## src/rtl/alu_ctrl_issue.sv

```systemverilog
// alu_ctrl_issue: decodes ALUOp/funct into a 3-bit ALU control code and issues it over a valid/ready handshake, holding MUL ops for MUL_LAT cycles.
//   Ports: clk_i, rst_i (sync, active-high), valid_i/ALUOp_i/funct_i (op in), stall_i (downstream hold),
//   ready_o (accept), ALUCtrl_o/valid_o (issued op), busy_o (MUL window), illegal_o (unknown R-type funct).
//   Optional: define ALU_ISSUE_ILLEGAL_EN to drive illegal_o; otherwise it stays 0.
module alu_ctrl_issue #(
  parameter int MUL_LAT = 4,
  parameter int CNT_W   = 4
) (
  input  logic       clk_i,
  input  logic       rst_i,
  input  logic       valid_i,
  input  logic [1:0] ALUOp_i,
  input  logic [5:0] funct_i,
  input  logic       stall_i,
  output logic       ready_o,
  output logic [2:0] ALUCtrl_o,
  output logic       valid_o,
  output logic       busy_o,
  output logic       illegal_o
);
  localparam logic [1:0] S_IDLE  = 2'd0;
  localparam logic [1:0] S_ISSUE = 2'd1;
  localparam logic [1:0] S_MUL   = 2'd2;
  localparam logic [CNT_W-1:0] CNT_LAST = CNT_W'(MUL_LAT - 1);
  localparam bit MULTI = MUL_LAT > 1;
  logic [1:0] state;
  logic [CNT_W-1:0] cnt;
  logic [2:0] r_code, code;
  logic is_mul, ill, accept, at_last;
  assign r_code = funct_i == 6'b100000 ? 3'b010 :
                  funct_i == 6'b100010 ? 3'b110 :
                  funct_i == 6'b100100 ? 3'b000 :
                  funct_i == 6'b100101 ? 3'b001 :
                  funct_i == 6'b011000 ? 3'b111 : 3'b100;
  assign code = ALUOp_i == 2'b00 ? 3'b010 :
                ALUOp_i == 2'b01 ? 3'b110 :
                ALUOp_i == 2'b11 ? 3'b001 : r_code;
  assign is_mul = ALUOp_i == 2'b10 && funct_i == 6'b011000;
`ifdef ALU_ISSUE_ILLEGAL_EN
  assign ill = ALUOp_i == 2'b10 &&
               !(funct_i inside {6'b100000, 6'b100010, 6'b100100, 6'b100101, 6'b011000});
`else
  assign ill = 1'b0;
`endif
  assign at_last = cnt == CNT_LAST;
  assign ready_o = state == S_IDLE  ? 1'b1 :
                   state == S_ISSUE ? !stall_i :
                   state == S_MUL   ? at_last && !stall_i : 1'b0;
  assign accept = valid_i && ready_o;
  always_ff @(posedge clk_i) begin
    if (rst_i) begin
      state     <= S_IDLE;
      ALUCtrl_o <= 3'b100;
      valid_o   <= 1'b0;
      busy_o    <= 1'b0;
      illegal_o <= 1'b0;
      cnt       <= '0;
    end else if (accept) begin
      state     <= (is_mul && MULTI) ? S_MUL : S_ISSUE;
      ALUCtrl_o <= code;
      valid_o   <= 1'b1;
      busy_o    <= is_mul && MULTI;
      illegal_o <= ill;
      cnt       <= '0;
    end else if (stall_i && state != S_IDLE) begin
      state <= state;
    end else if (state == S_MUL && !at_last) begin
      cnt <= cnt + CNT_W'(1);
    end else begin
      state     <= S_IDLE;
      ALUCtrl_o <= 3'b100;
      valid_o   <= 1'b0;
      busy_o    <= 1'b0;
      illegal_o <= 1'b0;
      cnt       <= '0;
    end
  end
endmodule

```

## config.mk

```make
export PLATFORM = ihp-sg13g2
export DESIGN_NAME = alu_ctrl_issue
export DESIGN_NICKNAME = d
export VERILOG_FILES = /design/src/rtl/alu_ctrl_issue.sv
export SDC_FILE = /design/constraint.sdc
export NUM_CORES = 1
export LEC_CHECK = 0
export ABC_CLOCK_PERIOD_IN_PS = 1800
export BUFFER_PORTS_ARGS = -buffer_cell sg13g2_buf_4
export CORE_AREA = 25 25 88 91
export DETAILED_ROUTE_END_ITERATION = 10
export DIE_AREA = 0 0 113 116
export GPL_TIMING_DRIVEN = 1
export PLACE_DENSITY = 0.46
export SLEW_MARGIN = 20
export SYNTH_ARGS = -nofsm -noshare
export SYNTH_HDL_FRONTEND = slang
export SYNTH_SLANG_ARGS = --single-unit
```

## constraint.sdc

```tcl
create_clock -name clk_i -period 1.8 [get_ports clk_i]
set_input_delay 0.36 -clock clk_i [delete_from_list [all_inputs] [get_ports clk_i]]
set_output_delay 0.36 -clock clk_i [all_outputs]
set_load 0.1 [all_outputs]
```

Word-level counts from Yosys, hierarchy flattened
Cells that the tools add are included.
{"block": "totals", "register_bits": 11, "memories": 0, "word_cells": 54, "out_inout_bits": 7, "mem_bits_ro": 0, "latchBits": 0, "mem_bits_rw": 0}
{"block": "classes", "n_mux": 23, "eq_ne": 13, "reduce_logical": 12, "shift": 0, "multipliers": 0, "n_addsub": 1, "n_bitwise": 0, "order_cmp": 0, "div_mod_pow": 0}
{"cell": "3-bit two-way mux", "n": 10}
{"cell": "6-bit equality test (second input constant)", "n": 4}
{"cell": "2-bit two-way mux", "n": 5}
{"cell": "1-bit two-way mux", "n": 7}
{"cell": "2-bit equality test (second input constant)", "n": 3}
{"cell": "6-bit by 5-bit equality test with 1-bit output (second input constant)", "n": 1}
{"cell": "1-bit logical AND", "n": 5}
{"cell": "4-bit by 1-bit adder with 4-bit output (second input constant)", "n": 1}
{"cell": "2-bit by 1-bit equality test with 1-bit output (second input constant)", "n": 2}
{"cell": "4-bit by 2-bit equality test with 1-bit output (second input constant)", "n": 1}
{"cell": "2-bit logical NOT", "n": 2}
{"cell": "4-bit two-way mux", "n": 1}
{"cell": "2-bit inequality test (second input constant)", "n": 2}
{"cell": "1-bit logical NOT", "n": 2}
{"cell": "2-bit AND reduction", "n": 1}
{"cell": "2-bit nonzero test", "n": 1}
{"cell": "2-bit OR reduction", "n": 1}

Logic depth before layout (Yosys ltp)
Gate-level depths: netlist of run 1.
{"block": "logic_depth", "word_depth": 10, "depth_mapped": 6, "depth_no_buf": 5}

Least setup slack after synthesis of run 1
No wires, ideal clock.
{"block": "synth_path", "kind": "register to output", "start": "register busy_o (netlist name)", "end": "output port ready_o", "required_ps": 1440, "path_stages_with_launch": 2, "arrival_ps": 1296, "path_buffers": 0, "slack_ps": 144, "path_cell_list": "dfrbpq_1 -> o21ai_1"}
{"element": "to (decl)", "line": "15", "text": "output logic ready_o,"}

Final worst setup path of run 1
{"block": "layout_path", "start": "register cnt[0]", "end": "output port ready_o"}
{"block": "layout_via", "elab_chain_len": 5}
{"element": "from (decl)", "line": "27", "text": "logic [CNT_W-1:0] cnt;"}
{"element": "from (signal assigned)", "line": "68", "text": "cnt <= cnt + CNT_W'(1);"}
{"element": "4-bit by 2-bit equality test with 1-bit output", "line": "45", "text": "assign at_last = cnt == CNT_LAST;"}
{"element": "1-bit logical AND", "line": "48", "text": "state == S_MUL ? at_last && !stall_i : 1'b0;"}
{"element": "1-bit two-way mux", "line": "48"}
{"element": "1-bit two-way mux", "line": "47", "text": "state == S_ISSUE ? !stall_i :"}
{"element": "1-bit two-way mux", "line": "46", "text": "assign ready_o = state == S_IDLE ? 1'b1 :"}
No other way between the ends.

==> results of run 1 <==
[cell usage in the layout (no fill, tap or decap)]
cell | Yosys | routed
nand3_1 | 3 | 3
nor2_2 | 2 | 2
or2_1 | 1 | 1
tielo | 1 | 1
xnor2_1 | 1 | 1
nor2_1 | 9 | 9
nor2b_1 | 4 | 4
and4_1 | 1 | 1
and3_2 | 1 | 1
tiehi | 1 | 10
and2_1 | 3 | 3
and2_2 | 2 | 2
nand4_1 | 2 | 2
dfrbpq_1 | 10 | 10
buf_2 | 0 | 3
buf_4 | 1 | 17
nor3_1 | 2 | 2
a21oi_1 | 4 | 4
or3_1 | 1 | 1
nand2b_1 | 4 | 4
xor2_1 | 1 | 1
nand2_2 | 1 | 1
nand2_1 | 4 | 4
o21ai_1 | 10 | 10
a22oi_1 | 4 | 4
inv_1 | 5 | 5
[final cells by class]
type	count	share of cell area [%]
clock buffers	3	1.90
inverters	5	1.90
multi-input cells	60	39.3
flip-flops and latches	10	34.1
tie cells	11	5.56
repair buffers	17	17.2
[routing by layer]
layer | up-vias | routed length (µm)
Metal4 | 0 | 0
Metal3 | 0 | 955
Metal2 | 222 | 1270
Metal5 | - | 0
Metal1 | 316 | -
[worst min-delay path: stages (launching register included)]
cell and delay [ns]:
dfrbpq_1 0.19, inv_1 0.03, o21ai_1 0.05
[kinds of logic after synthesis]
logic type                share of synthesized area, %
AOI/OAI and AO/OA                                 15.2
xor gates and xnor gates                          2.60
DFF                                               43.8
buffers and inverters                             4.38
and+or+nand+nor                                   32.6
other                                             1.30
[registers in the layout, indices dropped and copies added (netlist names)]
signal,count
valid_o,1
busy_o,1
cnt,4
ALUCtrl_o,3
state,1
[where the power goes]
part,internal (mW),switching (mW),total (mW)
Combinational,0.0263,0.0447,0.0710
Clock,0.0332,0.0454,0.0787
Sequential,0.303,0.00292,0.306
[worst paths after layout]
| check | to | startpoint | slack, ns | cells past startpoint |
|---|---|---|---|---|
| min | ALUCtrl_o[1] | ALUCtrl_o[1] | 0.31 | 2 |
| max reg2reg | ALUCtrl_o[0] | state[0] | 0.72 | 4 |
| max | ready_o | cnt[0] | 0.52 | 5 |
| min reg2reg | ALUCtrl_o[1] | ALUCtrl_o[1] | 0.31 | 2 |
[through the flow]
stage | total power, mW | setup WS [ns] | util (%) | area (µm²)
after global routing | 0.476 | 0.410 | 35.8 | 1440
final | 0.455 | 0.519 | 35.8 | 1440
after floorplan | 0.355 | 0.144 | - | 1180
after CTS | 0.460 | 0.499 | 35.8 | 1440
after global placement | 0.381 | 0.572 | 35.1 | 1410
after detailed placement | 0.382 | 0.548 | 35.1 | 1410
==> impl_metrics.toml, run 1 <==
[placed_design]
place_hpwl_mm = 1.90
io_buffers = 17
place_congestion = 0.491
dp.cells = 103

[finish]
nets = 120
regArea_um2 = 490
fillers = 277
layout-drive-gt1-share_pct = 24.5
area_growth_pct = 28.4
multi_input_area_um2 = 564
antenna-diode-count = 0
final_cells = 106

[clock_network]
cts_resized = 0
clock-sinks = 10
cts_tree = "built"
cts_root_buf = "buf_2"
cts_setup_buffers = 0
numCtsBuffers = 3
path_clk_slew_ns = 0.05
htreeDepth = 1
clockBufferDepth = 2
cts_hold_buf = 0
insertion_delay_ns = 0.16

[run]
maxCapViolCount = 0

[grt]
overflow = 0
use_metal4_pct = 0
grt_usage_pct = 2.51
grt_pass1_wl_mm = 3.51
grt_use_metal2_pct = 6.54
grt_pass1_vias = 578
gr-usage-metal3_pct = 3.78
busiest_layer = "Metal2"
grt_max_degree = 9
grt_antenna_before_repair = 0

[sta]
drv_fanout = 0
fmax_ghz = 0.780
finalCritPeriodShare_pct = 71.2
drv_slew = 0
whs_ns = 0.308
relSlewSlack_pct = 84.5
fin_tns_setup_ns = 0
finalHoldViolCount = 0
rsz0062_at_grt = "no"
worst_pin_slew_ns = 0.389
finalSetupViolCount = 0
fin_crit_ns = 1.28
finClkSkew_ns = 0.00416

[synthesis]
yosys_warnings = 1
ys.flop_type = "dfrbpq_1"
yosysTopAreaCell = "dfrbpq_1"
yosysSeqAreaShare_pct = 43.8
yosys-top-cells-count = "dfrbpq_1 (10), o21ai_1 (10), nor2_1 (9), inv_1 (5)"
synth.cell_area_um2 = 1120
syn_inst = 79
synth.distinct_cells = 26
syn_area_per_cell_um2 = 14.1
synth.top_cells.by_area = "dfrbpq_1 (44%), o21ai_1 (8.1%), nor2_1 (5.8%), a22oi_1 (3.9%), a21oi_1 (3.2%)"
ys_seq_elements = 10
yosysTopAreaCellShare_pct = 43.8

[setup_path]
endpoint_kind = "output port"
crit_buf_inv = 1
crit_chain = "and2_2 > and2_1 > nand2_1 > o21ai_1 > buf_4"
startpoint_type = "flip-flop"
crit_type = "reg2out"
cp_slowest_cell = "dfrbpq_1"
worstPathMaxFanout = 5
crit_family = "simple AND/OR/NAND/NOR gates"
max_stage_delay_ns = 0.22
cp_data_arrival_time_ns = 0.92
worst_ep_required_time_ns = 1.44

[floorplanning]
die_w_um = 113
core-area_um2 = 4010
start_util_pct = 27.9
ios = 19
rows = 17
dieArea_um2 = 13100
die_height_um = 116
tapCellCount = 0

[detailed_routing]
first_iter_violations = 17
vias = 538
drt-pass1-iter-count = 4
viasPerCell = 5.08
routed_wl_mm = 2.22
wl_per_cell_um = 21.0
drc_errors = 0
antenna_left = 0

[power_and_ir_drop]
power.density_nw_per_um2 = 317
ir_worst_vdd_mv = 1.49
power_leakage_nw = 165

[min_path]
hold_path_class = "reg2reg"

[status]
status = "finished clean"
Note: power is estimated with default switching activity, not from simulation.
==> inputs of run 2 (changes only) <==
ABC_AREA = 1   (was not set)
ABC_CLOCK_PERIOD_IN_PS = 1300   (was 1800)
PLACE_DENSITY = 0.47   (was 0.46)
clock period = 1.3 ns   (was 1.8 ns; I/O delays follow)
==> run 2 against run 1 <==
  * Setup slack lost 0.37 ns
  * Register-to-register slack got worse by 0.38 ns
  * Hold slack got worse by 0.072 ns
  * Clock skew grew 0.0012 ns
  * Synthesized cell count is 14% higher
  * Sequential power grew 38%
  * First-iteration DRC count grew 82%
  * Design area increased by 3.2%
  * Largest power group unchanged
==> impl_metrics.toml, run 2 <==
[clock_network]
path_clk_slew_ns = 0.06
insertion_delay_ns = 0.16
cts_resized = 0
cts_root_buf = "buf_2"
clock-sinks = 10
numCtsBuffers = 3
htreeDepth = 1
cts_hold_buf = 0
cts_tree = "built"
cts_setup_buffers = 0
clockBufferDepth = 2

[setup_path]
max_stage_delay_ns = 0.22
endpoint_kind = "output port"
startpoint_type = "flip-flop"
cp_data_arrival_time_ns = 0.89
crit_family = "buffers and inverters"
crit_chain = "nand2_1 > inv_1 > nand3_1 > a21oi_2 > buf_4"
crit_type = "reg2out"
worstPathMaxFanout = 3
cp_slowest_cell = "dfrbpq_1"
crit_buf_inv = 2
worst_ep_required_time_ns = 1.04

[sta]
fmax_ghz = 0.872
finalHoldViolCount = 0
fin_tns_setup_ns = 0
drv_slew = 0
worst_slack_ns = 0.153
whs_ns = 0.236
drv_fanout = 0
relSlewSlack_pct = 94.6
finalCritPeriodShare_pct = 88.3
worst_pin_slew_ns = 0.135
finClkSkew_ns = 0.00531
fin_crit_ns = 1.15
finalSetupViolCount = 0
rsz0062_at_grt = "no"

[finish]
largestRegisters = "cnt x4, ALUCtrl_o x3"
area_growth_pct = 30.6
layout-drive-gt1-share_pct = 22.7
layout_commonest_cell = "nand2_1"
largest_register = "cnt"
nets = 132
mostFrequentLayoutCells = "nand2_1 (24), buf_4 (17), nor2_1 (12)"
largest_reg_flops = 4
antenna-diode-count = 0
fin_area_um2 = 1480
fin_util_pct = 36.9

[synthesis]
yosysSeqAreaShare_pct = 43.2
synthMuxAreaShare_pct = 0
ys.flop_type = "dfrbpq_1"
synth.top_cells.by_area = "dfrbpq_1 (43%), nand2_1 (15%), nor2_1 (7.7%), a21oi_1 (6.4%), inv_1 (4.8%)"
ys_seq_elements = 10
yosys-top-cells-count = "nand2_1 (24), nor2_1 (12), dfrbpq_1 (10), inv_1 (10), a21oi_1 (8)"
synth_comb_area_leader = "simple AND/OR/NAND/NOR gates"
yosysTopAreaCell = "dfrbpq_1"
syn_area_per_cell_um2 = 12.6
yosys_warnings = 1
synth.distinct_cells = 20
yosysTopAreaCellShare_pct = 43.2
syn_inst = 90
synthXorXnorAreaFrac_pct = 2.56
yosysMostFrequentCell = "nand2_1"
synth.cell_area_um2 = 1130
synth-compound-area-share_pct = 9.12
synth-simple-area-share_pct = 37.8

[floorplanning]
die_w_um = 113
dieArea_um2 = 13100
core-area_um2 = 4010
ios = 19
start_util_pct = 28.3
rows = 17
die_height_um = 116
tapCellCount = 0

[power_and_ir_drop]
power.density_nw_per_um2 = 432
power_leakage_nw = 160
ir_worst_vdd_mv = 4.41

[status]
status = "finished clean"

[detailed_routing]
wl_per_cell_um = 17.9
first_iter_violations = 31
wl_metal4_um = 29
vias = 564
drc_errors = 0
route.metal3.wl_um = 995
routed_wl_mm = 2.13
antenna_left = 0
routed.top_layer = "Metal4"
wl_metal2_mm = 1.10
drt-pass1-iter-count = 4
viasPerCell = 4.74

[grt]
overflow = 0
grt_usage_pct = 2.44
grt_pass1_vias = 595
grt_antenna_before_repair = 0
grt_pass1_wl_mm = 3.44
grt_max_degree = 7

[run]
maxCapViolCount = 0

[placed_design]
place_hpwl_mm = 1.89
post-place-ws_ns = 0.314
place_congestion = 0.486
io_buffers = 17
place_area_um2 = 1450

[min_path]
hold_path_class = "in2reg"
run 2: cell types whose count changed after synthesis, sizes merged, moves of 2 or more:
cell / change
o21ai: -8
nand2b: -2
nand2: +20
inv: +6
a21oi: +4
nor2: +2
a22oi: -4
and2: -5
run 2: per-layer routing:
metal   vias to the layer above  track usage [%]
Metal4                        0                0
Metal2                      222             5.20
Metal1                      333                -
Metal5                        -                0
Metal3                        9             4.59
run 2: cells by family (layout without fill, tap and decap cells):
group	Yosys count	in the layout
AOI/OAI and AO/OA	11	11
and+or+nand+nor	53	53
xor gates and xnor gates	2	2
other	2	11
DFF	10	10
buffers and inverters	12	32
run 2: metrics by stage:
stage | cells | power (mW)
2_1_floorplan | 99 | 0.489
3_3_place_gp | 115 | 0.527
3_5_place_dp | 115 | 0.526
4_1_cts | 119 | 0.646
5_1_grt | 119 | 0.664
6_report | 119 | 0.639
run 2: power breakdown:
part | total, mW | switching, mW | internal, mW
registers | 0.422 | 0.00298 | 0.419
clock network | 0.121 | 0.0667 | 0.0546
logic | 0.0959 | 0.0610 | 0.0348
total | 0.639 | 0.131 | 0.508
run 2: final cells by class:
class,instances,area [µm²]
Tie cell,11,79.8
Clock buffer,4,34.5
Sequential cell,10,492
Inverter,11,61.7
Fill cell,282,2530
Multi-Input combinational cell,66,566
Timing Repair Buffer,17,247
run 2: path summary, 6_finish.rpt:
path / startpoint / endpoint / slack, ns / cells past startpoint
worst min-delay path: rst_i / ALUCtrl_o[1] / 0.24 / 2
worst min register to register: ALUCtrl_o[0] / ALUCtrl_o[0] / 0.31 / 2
worst max-delay path: cnt[1] / ready_o / 0.15 / 5
worst max register to register: cnt[1] / ALUCtrl_o[2] / 0.34 / 9
